### src/rtl/dbg_pkg.sv
// Shared definitions for the debug-bus master: opcodes, sequencer
// states and DUMP argument field helpers.
package dbg_pkg;

    localparam logic [2:0] OP_RD_CYC = 3'd0;
    localparam logic [2:0] OP_RUN    = 3'd1;
    localparam logic [2:0] OP_STEP   = 3'd2;
    localparam logic [2:0] OP_HALT   = 3'd3;
    localparam logic [2:0] OP_READ   = 3'd4;
    localparam logic [2:0] OP_SET_BP = 3'd5;
    localparam logic [2:0] OP_CLR_BP = 3'd6;
    localparam logic [2:0] OP_DUMP   = 3'd7;

    typedef enum logic [2:0] {
        ST_IDLE,
        ST_RUN,
        ST_STEP,
        ST_RD_WAIT,
        ST_RSP
    } state_t;

    function automatic logic [15:0] dump_base(input logic [31:0] arg);
        return arg[15:0];
    endfunction

    function automatic logic [15:0] dump_count(input logic [31:0] arg);
        return arg[31:16];
    endfunction

endpackage

### src/rtl/dbg_bp_cmp.sv
// Single PC breakpoint: address register, valid flag and comparator.
// Ports: clk, rst, set_bp/clr_bp strobes, bp_arg (new address),
// pc (write-back PC), bp_hit (valid && pc matches).
module dbg_bp_cmp #(
    parameter logic [31:0] BP_RESET_VAL = 32'h0
) (
    input  logic        clk,
    input  logic        rst,
    input  logic        set_bp,
    input  logic        clr_bp,
    input  logic [31:0] bp_arg,
    input  logic [31:0] pc,
    output logic        bp_hit
);

    logic        bp_valid;
    logic [31:0] bp_addr;

    always_ff @(posedge clk) begin
        if (rst) begin
            bp_valid <= 1'b0;
            bp_addr  <= BP_RESET_VAL;
        end else if (set_bp) begin
            bp_valid <= 1'b1;
            bp_addr  <= bp_arg;
        end else if (clr_bp) begin
            bp_valid <= 1'b0;
        end
    end

    assign bp_hit = bp_valid && (pc == bp_addr);

endmodule

### src/rtl/dbg_ctrl.sv
// Debug-bus master: gates CPU execution (run/step/halt/breakpoint) and
// serves reads and address dumps from the debug read-out mux.
// Ports: clk, rst; cmd_valid/cmd_ready/cmd_op/cmd_arg command stream;
// rsp_valid/rsp_ready/rsp_data response stream; chk_addr/chk_data/chk_pc
// read-out mux side; cpu_en clock-enable; halted status.
// Optional: define DBG_CYCLE_CNT_EN for the RD_CYC cycle counter.
module dbg_ctrl #(
    parameter int unsigned READ_LAT     = 1,
    parameter logic [31:0] BP_RESET_VAL = 32'h0
) (
    input  logic        clk,
    input  logic        rst,
    input  logic        cmd_valid,
    output logic        cmd_ready,
    input  logic [2:0]  cmd_op,
    input  logic [31:0] cmd_arg,
    output logic        rsp_valid,
    input  logic        rsp_ready,
    output logic [31:0] rsp_data,
    output logic [15:0] chk_addr,
    input  logic [31:0] chk_data,
    input  logic [31:0] chk_pc,
    output logic        cpu_en,
    output logic        halted
);

    import dbg_pkg::*;

    localparam logic [2:0] LAT_MAX = 3'(READ_LAT);

    state_t      state_q, state_d;
    logic [15:0] chk_addr_q, chk_addr_d;
    logic [15:0] remain_q, remain_d;
    logic [2:0]  lat_q, lat_d;
    logic        rsp_valid_q, rsp_valid_d;
    logic [31:0] rsp_data_q, rsp_data_d;

    logic        accept;
    logic        bp_hit;
    logic        set_bp;
    logic        clr_bp;
    logic [31:0] cyc_val;

    // Ready is masked during reset so nothing is accepted on that edge.
    assign cmd_ready = !rst &&
                       (state_q == ST_IDLE || state_q == ST_RUN);
    assign accept    = cmd_valid && cmd_ready;
    assign set_bp    = accept && (cmd_op == OP_SET_BP);
    assign clr_bp    = accept && (cmd_op == OP_CLR_BP);

    // Hit gates cpu_en in the same cycle so the matching instruction
    // stays in WB; a step ignores the breakpoint to move off it.
    assign cpu_en = (state_q == ST_STEP) ||
                    (state_q == ST_RUN && !bp_hit);
    assign halted = (state_q != ST_RUN);

    assign rsp_valid = rsp_valid_q;
    assign rsp_data  = rsp_data_q;
    assign chk_addr  = chk_addr_q;

    dbg_bp_cmp #(
        .BP_RESET_VAL(BP_RESET_VAL)
    ) u_bp (
        .clk    (clk),
        .rst    (rst),
        .set_bp (set_bp),
        .clr_bp (clr_bp),
        .bp_arg (cmd_arg),
        .pc     (chk_pc),
        .bp_hit (bp_hit)
    );

`ifdef DBG_CYCLE_CNT_EN
    logic [31:0] cyc_q;
    logic        run_start;

    assign run_start = accept && (state_q == ST_IDLE) &&
                       (cmd_op == OP_RUN);

    always_ff @(posedge clk) begin
        if (rst || run_start) begin
            cyc_q <= '0;
        end else if (cpu_en) begin
            cyc_q <= cyc_q + 32'd1;
        end
    end

    assign cyc_val = cyc_q;
`else
    assign cyc_val = '0;
`endif

    always_comb begin
        state_d     = state_q;
        chk_addr_d  = chk_addr_q;
        remain_d    = remain_q;
        lat_d       = lat_q;
        rsp_valid_d = rsp_valid_q;
        rsp_data_d  = rsp_data_q;
        unique case (state_q)
            ST_IDLE: begin
                if (cmd_valid) begin
                    unique case (cmd_op)
                        OP_RUN:  state_d = ST_RUN;
                        OP_STEP: state_d = ST_STEP;
                        OP_READ: begin
                            chk_addr_d = cmd_arg[15:0];
                            remain_d   = 16'd1;
                            lat_d      = '0;
                            state_d    = ST_RD_WAIT;
                        end
                        OP_DUMP: begin
                            chk_addr_d = dump_base(cmd_arg);
                            remain_d   = dump_count(cmd_arg);
                            lat_d      = '0;
                            if (dump_count(cmd_arg) != '0) begin
                                state_d = ST_RD_WAIT;
                            end
                        end
                        OP_RD_CYC: begin
                            rsp_data_d  = cyc_val;
                            rsp_valid_d = 1'b1;
                            remain_d    = 16'd1;
                            state_d     = ST_RSP;
                        end
                        default: ;
                    endcase
                end
            end
            ST_RUN: begin
                if (bp_hit || (cmd_valid && cmd_op == OP_HALT)) begin
                    state_d = ST_IDLE;
                end
            end
            ST_STEP: begin
                state_d = ST_IDLE;
            end
            ST_RD_WAIT: begin
                if (lat_q == LAT_MAX) begin
                    rsp_data_d  = chk_data;
                    rsp_valid_d = 1'b1;
                    state_d     = ST_RSP;
                end else begin
                    lat_d = lat_q + 3'd1;
                end
            end
            ST_RSP: begin
                if (rsp_ready) begin
                    rsp_valid_d = 1'b0;
                    remain_d    = remain_q - 16'd1;
                    if (remain_q != 16'd1) begin
                        chk_addr_d = chk_addr_q + 16'd1;
                        lat_d      = '0;
                        state_d    = ST_RD_WAIT;
                    end else begin
                        state_d = ST_IDLE;
                    end
                end
            end
            default: state_d = ST_IDLE;
        endcase
    end

    always_ff @(posedge clk) begin
        if (rst) begin
            state_q     <= ST_IDLE;
            chk_addr_q  <= '0;
            remain_q    <= '0;
            lat_q       <= '0;
            rsp_valid_q <= 1'b0;
            rsp_data_q  <= '0;
        end else begin
            state_q     <= state_d;
            chk_addr_q  <= chk_addr_d;
            remain_q    <= remain_d;
            lat_q       <= lat_d;
            rsp_valid_q <= rsp_valid_d;
            rsp_data_q  <= rsp_data_d;
        end
    end

endmodule

### config.mk
export PLATFORM = asap7
export DESIGN_NAME = dbg_ctrl
export DESIGN_NICKNAME = d
export VERILOG_FILES = /design/src/rtl/dbg_pkg.sv /design/src/rtl/dbg_bp_cmp.sv /design/src/rtl/dbg_ctrl.sv
export SDC_FILE = /design/constraint.sdc
export NUM_CORES = 1
export LEC_CHECK = 0
export ABC_AREA = 1
export BUFFER_PORTS_ARGS = -buffer_cell BUFx4_ASAP7_75t_R
export CORE_MARGIN = 0.5
export CORE_UTILIZATION = 28
export CORNER = BC
export CTS_CLUSTER_SIZE = 40
export DETAILED_ROUTE_END_ITERATION = 10
export PLACE_DENSITY = 0.46
export SYNTH_ARGS = -nofsm -noshare
export SYNTH_HDL_FRONTEND = slang
export SYNTH_SLANG_ARGS = --single-unit
### constraint.sdc
# times in ps, capacitances in fF
create_clock -name clk -period 672 [get_ports clk]
set_input_delay 201.6 -clock clk [delete_from_list [all_inputs] [get_ports clk]]
set_output_delay 201.6 -clock clk [all_outputs]
set_load 2 [all_outputs]
# Yosys cells after proc, flatten, opt, wreduce, memory -nomap -nowiden
# Cells that the tools add are included.
# totals
register_bits,104
latchBits,0
ramBits,0
romBits,0
output_inout_bits,52
wordCells,98
mem_count,0
# op_classes
addsub,3
mul,0
div_mod_pow,0
magnitude_cmp,0
eq_ne,26
n_shift,0
n_mux,34
n_bitwise,0
n_reduce_logical,27
# ops
cell,n
16-bit 2-to-1 mux,6
32-bit 2-to-1 mux,3
16-bit one-hot mux with 2 select lines,3
32-bit one-hot mux with 2 select lines,1
32-bit == test,1
3-bit 2-to-1 mux,10
"16-bit by 1-bit adder with 16-bit output, second input constant",1
"16-bit by 1-bit inequality test with 1-bit output, second input constant",1
16-bit nonzero test,1
"16-bit by 1-bit subtractor with 16-bit output, second input constant",1
"3-bit == test, second input constant",5
3-bit one-hot mux with 5 select lines,1
"3-bit by 2-bit == test with 1-bit output, second input constant",4
"2-bit inequality test, second input constant",6
3-bit one-hot mux with 4 select lines,1
6-bit AND reduction,2
5-bit AND reduction,2
"3-bit by 1-bit == test with 1-bit output, second input constant",3
3-bit one-hot mux with 3 select lines,1
4-bit AND reduction,2
1-bit logical AND,7
3-bit logical NOT,2
1-bit 2-to-1 mux,6
"6-bit by 1-bit inequality test with 1-bit output, second input constant",1
other kinds (12),19

# Depth between registers and ports, before layout
# Gate-level depths: netlist of the first run.
# depth
depth_word,7
mapped_depth,11
mapped_depth_nobuf,11

# Modules after synthesis
# From an unflattened synthesis of the first run, not the netlist that was laid out.
# unflattened
cells_unflattened,798
area_unflattened_um2,96.651
# by_module_without_submodules
mod,n_inst,cells_each,area_each_um2
dbg_ctrl,1,607,70.626
dbg_bp_cmp,1,191,26.025

# Worst setup path after synthesis of the first run
# OpenSTA, ideal clock, no wires.
# synth_path
kind,input port to output port
from,input chk_pc[1]
to,output cpu_en
arrival_ps,301.6
path_slack_ps,168.8
stages,9
path_buffers,0
cell_sequence,XOR2x2 > NAND2x1 > NOR2x1 > NAND2x1 > NOR2x1 > NAND2x1 > OAI21x1 > INVx1 > AO21x1
# synth_via
elab_chain_len,5
# synth_lines
item,line_no,rtl
"start, declared",dbg_ctrl.sv:22,"input logic [31:0] chk_pc,"
32-bit == test,dbg_bp_cmp.sv:31,assign bp_hit = bp_valid && (pc == bp_addr);
1-bit logical AND,dbg_bp_cmp.sv:31,
1-bit logical NOT,dbg_ctrl.sv:54,(state_q == ST_RUN && !bp_hit);
1-bit logical AND,dbg_ctrl.sv:54,
1-bit logical OR,dbg_ctrl.sv:53,assign cpu_en = (state_q == ST_STEP) ||
"end, declared",dbg_ctrl.sv:23,"output logic cpu_en,"
# No other way between the ends.

# Worst setup path in the final report of the first run
# layout_path
from,input chk_pc[29]
to,output cpu_en
# The elaborated chain is that of the path after synthesis.

==> run summary, run 1 <==
CTS Sinks -> 104
Worst r2r path cells -> 9
Count of cell types in the netlist -> 34
Worst-Margin Slew -> 294 ps
FF+latch count, synth -> 104
Gr usage total -> 7.25%
Total negative setup slack -> 0 ps
Post-layout instance count excluding filler cells -> 980
Final WL -> 2070 um
Leak -> 70.6 nW
DR iter-0 viols -> 95
Final slew viol count -> 0
Crit Path Class -> input port to output pin
Async set-reset flop share out of synthesis -> 0%
Synth warn -> 1
Post-cts hold buffer count -> 0
Largest net degree at the start of global routing -> 86
Later-pin clock latency in the skew report -> 52 ps
Most frequent cell after synthesis -> DFFHQNx1
Layout Nets -> 948
Total CTS buffers -> 9
R2R Path Start -> state_q[2]
M4 Wirelength -> 116 um
Unrepaired setup endpoints after global routing -> no
Cell area after layout -> 107 um2
Synth top area cells -> DFFHQNx1 (34%), NAND2x1 (9.8%), AO21x1 (6.5%), XOR2x2 (6.5%), AND2x2 (4.9%)
Flop-to-flop setup slack -> 296 ps
Resized cells post-CTS -> 0
Vias in the first global route -> 6249
Average wire per standard cell -> 2.11 um
Fill cells -> 1553
CP Capture Type -> output pin
Diode count -> 0
Power per cell area -> 8190 nW/um2
Clk slew on worst S/H paths -> 23 ps
DP Area -> 105 um2
Worst vdd ir -> 1710 uV
Synth cell count leaders -> DFFHQNx1 (104), NAND2x1 (99), INVx1 (76)
Boundary pin count -> 155
H-Tree Depth -> 3
First drt pass iteration count -> 3
Synth Net Count -> 818
Worst hold start -> chk_addr[1]
Maximum clock frequency -> 1830 MHz
Starting Density -> 28.5%
Layout overhead on the synthesized area -> 20.5%
Die area -> 353 um2
Mapped Area -> 88.5 um2
DR vias/cell -> 6.60
Setup bufs post-CTS -> 0
Startpoint Class -> input port
CTS root buf -> BUFx4
Final min period -> 547 ps
CTS tree -> done
First-pass GRT wire length -> 3160 um
Core Rows -> 65
Crit path DAT -> 346 ps
Avg Inst Size Synth -> 0.124 um2
Setup ws final -> 125 ps
Count of buffers from port buffering -> 154
Fin crit share -> 81.5%
Max FO, Critical Path -> 2
Register area share after synthesis -> 34.3%
Final hold vios -> 0
CP Launch Point -> chk_pc[29]
WL M3 -> 992 um
Die height -> 18.8 um
Share of layout cells above drive strength 1 -> 40.0%
Hpwl dp -> 1490 um
R2r endpoint -> remain_q[0]
Die X -> 18.8 um
Cell taking the most area after synthesis -> DFFHQNx1
Outcome -> finished, final reports clean
Final setup fails -> 0
Clk_skew -> 4.64 ps
Slew headroom -> 7.98%
Routability cong. -> 0.542
Hold Path Class -> flip-flop to flip-flop
DRC errors left -> 0
Gate Count Post-Synth -> 715
MaxCap Viol Count -> 0
Max clock buf depth -> 2
GR Overflow Total -> 0
Util after Layout -> 34.3%
WHS Path Cells -> 1
CP Data Required Time -> 470 ps
Top layer in use -> M5
Top FF cell, synth -> DFFHQNx1
Vias -> 6470
WL M2 -> 866 um
Post-route ant nets -> 0
Inst Count DP -> 964
Worst Hold End -> chk_addr[1]
Setup Slack @ Placement -> 120 ps
Core Region -> 311 um2
Yosys top cell area share -> 34.3%
==> cells by family (layout without fill, tap and decap cells) <==
kind of cell    count (synthesis)  count (layout)  synth area share, %
simple gates                  255             255                 26.4
compound gates                201             201                 24.4
buf+inv                       117             252                 8.05
flops                         104             104                 34.3
xor+xnor                       38              38                 6.88
==> routing by layer <==
layer | global-route usage (%) | vias to the layer above
M7 | 0 | -
M6 | 0 | 0
M5 | 2.16 | 0
M4 | 2.02 | 120
M3 | 14.8 | 270
M2 | 16.1 | 3458
M1 | - | 2622
==> stage by stage <==
step	power, mW	hold WS [ps]
2_1_floorplan	0.674	38.0
3_3_place_gp	0.737	39.2
3_5_place_dp	0.735	39.5
4_1_cts	0.882	40.1
5_1_grt	0.908	42.1
6_report	0.874	39.6
==> cells in the final DEF, fill, tap and decap left out, types with 2 or more instances in the layout <==
| master | n |
|---|---|
| NOR3x1 | 2 |
| INVx3 | 3 |
| OAI21x1 | 15 |
| AO32x1 | 3 |
| AND3x1 | 36 |
| XOR2x2 | 36 |
| XNOR2x2 | 2 |
| NOR2x2 | 3 |
| AOI211x1 | 3 |
| AO21x1 | 66 |
| AND2x2 | 50 |
| AO22x1 | 17 |
| NOR2x1 | 42 |
| AND2x4 | 2 |
| BUFx4 | 163 |
| BUFx12 | 3 |
| OR4x1 | 10 |
| INVx2 | 3 |
| OA21x2 | 33 |
| DFFHQNx1 | 104 |
| AOI21x1 | 29 |
| OA211x2 | 33 |
| INVx5 | 2 |
| AND4x1 | 2 |
| NAND2x1 | 98 |
| INVx1 | 75 |
| NAND3x1 | 5 |
| BUFx3 | 2 |
| NAND2x2 | 3 |
==> registers in the layout, summed over array words and instances (netlist names) <==
signal,flops
chk_addr,16
u_bp.bp_addr,32
u_bp.bp_valid,1
remain_q,16
lat_q,3
rsp_data,32
rsp_valid,1
state_q,3
==> worst max path at each step <==
stage | slack (ps) | end | cells after the start
floorplan | 169 | cpu_en | 9
global placement | 120 | cpu_en | 11
detailed placement | 120 | cpu_en | 11
CTS | 120 | cpu_en | 11
global route | 115 | cpu_en | 11
finish | 125 | cpu_en | 11
==> report_power, final <==
group | switching (mW) | internal (mW) | total, mW
logic | 0.230 | 0.188 | 0.418
registers | 0.0265 | 0.278 | 0.305
clock network | 0.0835 | 0.0671 | 0.151
total | 0.340 | 0.533 | 0.874
==> critical path, stage by stage <==
cell     delay, ps
BUFx4           16
XOR2x2          24
NAND2x1          7
NOR2x1          11
NAND2x1         10
NOR2x1           9
NAND2x1          9
OAI21x1         13
INVx1            8
AO21x1          16
BUFx4           19
==> layout make-up <==
type | instances | area (um2) | share of cell area [%]
clock buffers | 13 | 1.69 | 1.58
clock inverters | 3 | 0.248 | 0.232
inverters | 80 | 3.63 | 3.40
multi-input cells | 494 | 51.1 | 47.9
flip-flops and latches | 104 | 30.3 | 28.4
well taps | 130 | 3.79 | 3.55
repair buffers | 156 | 15.9 | 14.9
Power figures use the tool's default switching activity.
==> run 2, diff against run 1 <==
--- a/config.mk
+++ b/config.mk
@@ -5,14 +5,14 @@
 export SDC_FILE = /design/constraint.sdc
 export NUM_CORES = 1
 export LEC_CHECK = 0
-export ABC_AREA = 1
+export ABC_AREA = 0
 export BUFFER_PORTS_ARGS = -buffer_cell BUFx4_ASAP7_75t_R
 export CORE_MARGIN = 0.5
 export CORE_UTILIZATION = 28
 export CORNER = BC
 export CTS_CLUSTER_SIZE = 40
 export DETAILED_ROUTE_END_ITERATION = 10
-export PLACE_DENSITY = 0.46
+export PLACE_DENSITY = 0.48
 export SYNTH_ARGS = -nofsm -noshare
 export SYNTH_HDL_FRONTEND = slang
 export SYNTH_SLANG_ARGS = --single-unit
==> constraint.sdc (replaced) <==
# times in ps, capacitances in fF
create_clock -name clk -period 450 [get_ports clk]
set_input_delay 135 -clock clk [delete_from_list [all_inputs] [get_ports clk]]
set_output_delay 135 -clock clk [all_outputs]
set_load 2 [all_outputs]
==> run 2 against run 1 <==
Net effect: worst hold slack better by 2.4 ps; first-iteration DRC count is 67% higher; non-clock buffer count rose by 6; clock power is 39% higher; critical path depth down 3; synthesized area decreased by 2.4%; utilization rose by 0.57 points; combinational power increased by 56%; die area is 2.3% lower; final cell count decreased by 2.4%; routed wire length increased by 1.8%; worst setup slack got worse by 120 ps; largest power group unchanged.
==> run summary, run 2 <==
Outcome -> finished, final reports clean
WL M2 -> 911 um (+5.2%)
DR iter-0 viols -> 159 (+67%)
CTS root buf -> BUFx4
Max FO, Critical Path -> 2 (unchanged)
Die X -> 18.6 um (-1.2%)
Commonest non-fill, non-tap cell in the layout -> BUFx4
Total negative setup slack -> 0 ps (unchanged)
Register area share after synthesis -> 35.1% (+0.86 points)
DRC errors left -> 0 (unchanged)
Vias in the first global route -> 6370 (+1.9%)
Hpwl dp -> 1550 um (+3.5%)
Clk slew on worst S/H paths -> 24 ps (about the same)
Most frequent cells in the layout -> BUFx4 (158), DFFHQNx1 (104), NAND2x1 (99)
Setup Slack @ Placement -> -8.25 ps (-128 ps)
Later-pin clock latency in the skew report -> 54 ps (+2 ps)
First drt pass iteration count -> 6 (+3)
Total CTS buffers -> 9 (unchanged)
FF+latch count, synth -> 104 (unchanged)
Synth top area cells -> DFFHQNx1 (35%), NAND2x1 (10%), OA211x2 (5.9%), OA21x2 (5.7%), XNOR2x2 (5.2%)
Async set-reset flop share out of synthesis -> 0% (unchanged)
Fill cells -> 1537 (-1.0%)
Crit path DAT -> 308 ps (-37 ps)
Synth Net Count -> 798 (-2.4%)
Die height -> 18.6 um (-1.2%)
Yosys top cell area share -> 35.1% (+0.86 points)
Max clock buf depth -> 2 (unchanged)
Final WL -> 2110 um (+1.8%)
Boundary pin count -> 155 (unchanged)
XOR/XNOR Fraction of Synth Area -> 5.20% (-1.7 points)
Diode count -> 0 (unchanged)
Multi-input gate area -> 49.6 um2 (-3.0%)
First-pass GRT wire length -> 3230 um (+2.3%)
H-Tree Depth -> 3 (unchanged)
Worst-Margin Slew -> 127 ps (-168 ps)
Final hold vios -> 0 (unchanged)
Fin crit share -> 98.5%
Startpoint Class -> input port
Crit Path Class -> input port to output pin
Seq. cell area -> 30.3 um2 (unchanged)
Post-route ant nets -> 0 (unchanged)
Final setup fails -> 0 (unchanged)
Die area -> 345 um2 (-2.3%)
Compound-gate portion of the synthesized area -> 26.5% (+2.1 points)
Final slew viol count -> 0 (unchanged)
Inst Count DP -> 940 (-2.5%)
Leak -> 70.1 nW (-0.69%)
WL M3 -> 933 um (-5.9%)
Top FF cell, synth -> DFFHQNx1
Vias -> 6592 (+1.9%)
Slew headroom -> 60.4% (+52 points)
Cell taking the most area after synthesis -> DFFHQNx1
Most frequent cell after synthesis -> DFFHQNx1
Clk_skew -> 5.92 ps (+1.28 ps)
Power per cell area -> 12700 nW/um2 (+55%)
Post-cts hold buffer count -> 0 (unchanged)
Synth warn -> 1 (unchanged)
CP Capture Type -> output pin
Maximum clock frequency -> 2260 MHz
Starting Density -> 28.6% (+0.088 points)
Core Rows -> 64 (-1.5%)
Gate Count Post-Synth -> 695 (-2.8%)
Gr usage total -> 7.45% (+0.20 points)
Count of cell types in the netlist -> 31 (-8.8%)
Layout Nets -> 926 (-2.3%)
DR vias/cell -> 6.90 (+4.4%)
CTS tree -> done
Hold Path Class -> flip-flop to flip-flop
Avg Inst Size Synth -> 0.124 um2 (+0.37%)
Mapped Area -> 86.4 um2 (-2.4%)
Unrepaired setup endpoints after global routing -> no
Share of layout cells above drive strength 1 -> 39.7% (-0.27 points)
Routability cong. -> 0.560 (+3.4%)
Layout overhead on the synthesized area -> 22.1%
Setup ws final -> 6.55 ps (-118 ps)
CP Data Required Time -> 315 ps (-155 ps)
CTS Sinks -> 104 (unchanged)
Main combinational cell family by area after synthesis -> compound AO/OA/AOI/OAI gates
GR Overflow Total -> 0 (unchanged)
Final min period -> 443 ps
Largest net degree at the start of global routing -> 49 (-43%)
M4 Wirelength -> 151 um (+30%)
Worst vdd ir -> 3660 uV (+110%)
Average wire per standard cell -> 2.20 um (+4.4%)
MaxCap Viol Count -> 0 (unchanged)
Simple-gate share of the synthesized area -> 25.8% (-0.66 points)
Post-layout instance count excluding filler cells -> 956 (-2.4%)
Core Region -> 302 um2 (-2.7%)
Adder-Cell Fraction of Synth Area -> 0% (unchanged)
Count of buffers from port buffering -> 154 (unchanged)
Synth cell count leaders -> DFFHQNx1 (104), NAND2x1 (99), INVx1 (69)
[run 2: area by class of cell]
type,count,share of cell area [%]
tap,128,3.54
multi-input combinational,477,47.0
inverter,69,2.86
clock inverter,6,1.04
sequential,104,28.7
timing repair buffer,162,15.8
clock buffer,10,0.981
[run 2: path summary, 6_finish.rpt]
check	startpoint	to	slack, ps	cells past startpoint
min	rsp_valid	rsp_valid	42	1
max reg2reg	state_q[2]	chk_addr[10]	142	6
max	chk_pc[19]	cpu_en	7	8
min reg2reg	rsp_valid	rsp_valid	42	1
[run 2: cell families after synthesis]
group	Yosys count
AOI/OAI and AO/OA	206
xor gates and xnor gates	28
buffers and inverters	114
DFF	104
and+or+nand+nor	243
[run 2: critical path: stages]
cell and delay, ps:
BUFx4 15, XNOR2x2 24, OR4x1 26, OR3x1 20, OR5x1 40, AND3x1 17, OA21x2 17, BUFx6f 13
[run 2: routing by layer]
metal	vias to the layer above	part of all wire, %	global-route usage [%]
M6	0	0	0
M4	112	7.2	2.16
M1	2646	-	-
M7	-	0	0
M3	341	44	13.7
M5	2	5.2	2.59
M2	3491	43	18.1
[run 2: through the flow]
| step | utilization (%) | instance area, um2 | power (mW) | hold slack (ps) |
|---|---|---|---|---|
| floorplan | - | 86.4 | 1.02 | 39.2 |
| CTS | 34.9 | 105 | 1.34 | 42.2 |
| global placement | 34.2 | 103 | 1.14 | 41.0 |
| detailed placement | 34.2 | 103 | 1.14 | 41.2 |
| global route | 34.9 | 106 | 1.39 | 44.5 |
| finish | 34.9 | 106 | 1.33 | 42.0 |
[run 2: timing repair]
item,CTS,global route
cloned,0,0
resized for setup,1,5
setup buffers,0,0
setup endpoints to repair,1,1
pin swaps,4,7
[run 2: where the power goes]
part | internal, mW | total (mW) | switching (mW)
Clock | 0.0676 | 0.210 | 0.142
Sequential | 0.417 | 0.472 | 0.0547
Combinational | 0.305 | 0.653 | 0.347
Total | 0.790 | 1.33 | 0.544
==> run 3, diff against run 2 <==
--- a/config.mk
+++ b/config.mk
@@ -8,11 +8,11 @@
 export ABC_AREA = 0
 export BUFFER_PORTS_ARGS = -buffer_cell BUFx4_ASAP7_75t_R
 export CORE_MARGIN = 0.5
-export CORE_UTILIZATION = 28
+export CORE_UTILIZATION = 50
 export CORNER = BC
 export CTS_CLUSTER_SIZE = 40
 export DETAILED_ROUTE_END_ITERATION = 10
-export PLACE_DENSITY = 0.48
+export PLACE_DENSITY = 0.77
 export SYNTH_ARGS = -nofsm -noshare
 export SYNTH_HDL_FRONTEND = slang
 export SYNTH_SLANG_ARGS = --single-unit
==> run 3 against run 2 <==
Net effect: power increased by 2.1%; fmax decreased by 0.83%; worst hold slack improved by 0.15 ps; clock power increased by 16%; via count increased by 3.8%; utilization increased by 27 points; critical endpoint unchanged; critical path type unchanged; combinational power decreased by 0.8%.
==> run summary, run 3 (same netlist as run 2, synthesis figures left out) <==
Leak -> 70.4 nW (+0.42%)
Core Rows -> 48 (-25%)
Most frequent cells in the layout -> BUFx4 (162), DFFHQNx1 (104), NAND2x1 (99)
Total CTS buffers -> 9 (unchanged)
Vias in the first global route -> 6549 (+2.8%)
CP dominant cell by count -> OR5x1
Hpwl dp -> 1420 um (-7.9%)
Worst-Margin Slew -> 176 ps (+49.4 ps)
Worst vdd ir -> 4090 uV (+12%)
Fin crit share -> 99.4% (+0.82 points)
CTS root buf -> BUFx4
Die area -> 200 um2 (-42%)
Core Region -> 169 um2 (-44%)
Power per cell area -> 13000 nW/um2 (+2.7%)
Boundary pin count -> 155 (unchanged)
Unrepaired setup endpoints after global routing -> no
Diode count -> 0 (unchanged)
MaxCap Viol Count -> 0 (unchanged)
GR Overflow Total -> 0 (unchanged)
Final hold vios -> 0 (unchanged)
Crit-path cells -> BUFx4 > XNOR2x2 > OR4x1 > OR5x1 > OR5x1 > AND3x1 > OA21x2 > BUFx4f
Starting Density -> 51.0% (+22 points)
CTS Sinks -> 104 (unchanged)
Clk slew on worst S/H paths -> 25 ps (about the same)
Crit Path Class -> input port to output pin
Inst Count DP -> 908 (-3.4%)
Die X -> 14.1 um (-24%)
CP Data Required Time -> 315 ps (about the same)
DP Area -> 102 um2 (-0.96%)
Total power draw -> 1.36 mW (+2.1%)
Later-pin clock latency in the skew report -> 51 ps (-3 ps)
Largest stage delay, worst path -> 36 ps (-4 ps)
CTS tree -> done
Die height -> 14.1 um (-24%)
Vias -> 6844 (+3.8%)
Commonest non-fill, non-tap cell in the layout -> BUFx4
First-pass GRT wire length -> 2980 um (-7.7%)
CP Capture Type -> output pin
Maximum clock frequency -> 2240 MHz (-0.83%)
Setup bufs post-CTS -> 0 (unchanged)
Total negative setup slack -> 0 ps (unchanged)
Gr usage total -> 11.6% (+4.2 points)
Final setup fails -> 0 (unchanged)
Average wire per standard cell -> 2.05 um (-6.8%)
Share of layout cells above drive strength 1 -> 39.7% (unchanged)
Final WL -> 1900 um (-9.9%)
Worst path slowest cell -> OR5x1
H-Tree Depth -> 3 (unchanged)
Slew headroom -> 45.0% (-15 points)
Max FO, Critical Path -> 2 (unchanged)
Count of buffers from port buffering -> 154 (unchanged)
Max clock buf depth -> 2 (unchanged)
DR iter-0 viols -> 238 (+50%)
Largest net degree at the start of global routing -> 64 (+31%)
Hold slack -> 42.1 ps (+0.149 ps)
Post-route ant nets -> 0 (unchanged)
First drt pass iteration count -> 4 (-2)
Final slew viol count -> 0 (unchanged)
Clk_skew -> 4.05 ps (-1.87 ps)
Post-layout instance count excluding filler cells -> 924 (-3.3%)
Hold Path Class -> flip-flop to flip-flop
Cell area after layout -> 105 um2 (-0.55%)
Post-cts hold buffer count -> 0 (unchanged)
Startpoint Class -> input port
Routability cong. -> 0.597 (+6.5%)
Fill cells -> 914 (-41%)
Layout Nets -> 926 (unchanged)
DR vias/cell -> 7.41 (+7.4%)
Layout overhead on the synthesized area -> 21.5%
Final min period -> 447 ps (+3.70 ps)
DRC errors left -> 0 (unchanged)
Crit path DAT -> 312 ps (+4 ps)
Outcome -> finished, final reports clean
run 3: cell types whose count changed in the layout (fill, tap and decap cells not counted), sizes merged:
| cell | change |
|---|---|
| BUF | +1 |
| INV | -1 |
run 3: path summary, 6_finish.rpt:
check / startpoint / to / slack, ps / cells after the start
min reg2reg: rsp_valid / rsp_valid / 42 / 1
max reg2reg: state_q[2] / chk_addr[12] / 146 / 6
min: rsp_valid / rsp_valid / 42 / 1
max: chk_pc[24] / cpu_en / 3 / 8
run 3: power breakdown:
group | total, mW | leakage, nW | internal [mW] | switching [mW]
Sequential | 0.472 | 17.1 | 0.417 | 0.0545
Clock | 0.243 | 1.89 | 0.105 | 0.138
Combinational | 0.648 | 51.4 | 0.301 | 0.347
run 3: per-layer routing:
metal / vias up / part of all wire, % / global-route usage (%) / routed length, um
M7: - / 0 / 0 / 0
M6: 0 / 0 / 0 / 0
M5: 2 / 5.2 / 3.71 / 99
M1: 2646 / - / - / -
M3: 468 / 50 / 24.1 / 957
M4: 126 / 8.7 / 3.45 / 165
M2: 3602 / 36 / 25.3 / 674
run 3: metrics by stage:
step / setup slack [ps] / utilization [%]
after floorplan: 27.9 / -
after CTS: 0.0538 / 61.9
after global routing: 0.476 / 61.9
final: 2.85 / 61.9
after global placement: -2.96 / 60.4
after detailed placement: -4.90 / 60.4
run 3: repair_timing:
| action | CTS | global route |
|---|---|---|
| endpoints found under the setup margin | 1 | 1 |
| resized for setup | 0 | 1 |
| pin swaps | 4 | 2 |
run 3: area by class of cell:
cell class | count | area (um2) | area share (%)
flip-flops and latches | 104 | 30.3 | 28.9
inverters | 69 | 3.02 | 2.88
well taps | 96 | 2.80 | 2.67
multi-input cells | 477 | 49.6 | 47.3
clock inverters | 5 | 1.04 | 0.987
clock buffers | 11 | 1.59 | 1.51
repair buffers | 162 | 16.5 | 15.8
run 3: critical path: cells and delay by family:
family	cells	cell delay, ps
xor+xnor	1	24
buf+inv	2	28
simple gates	4	107
compound gates	1	17
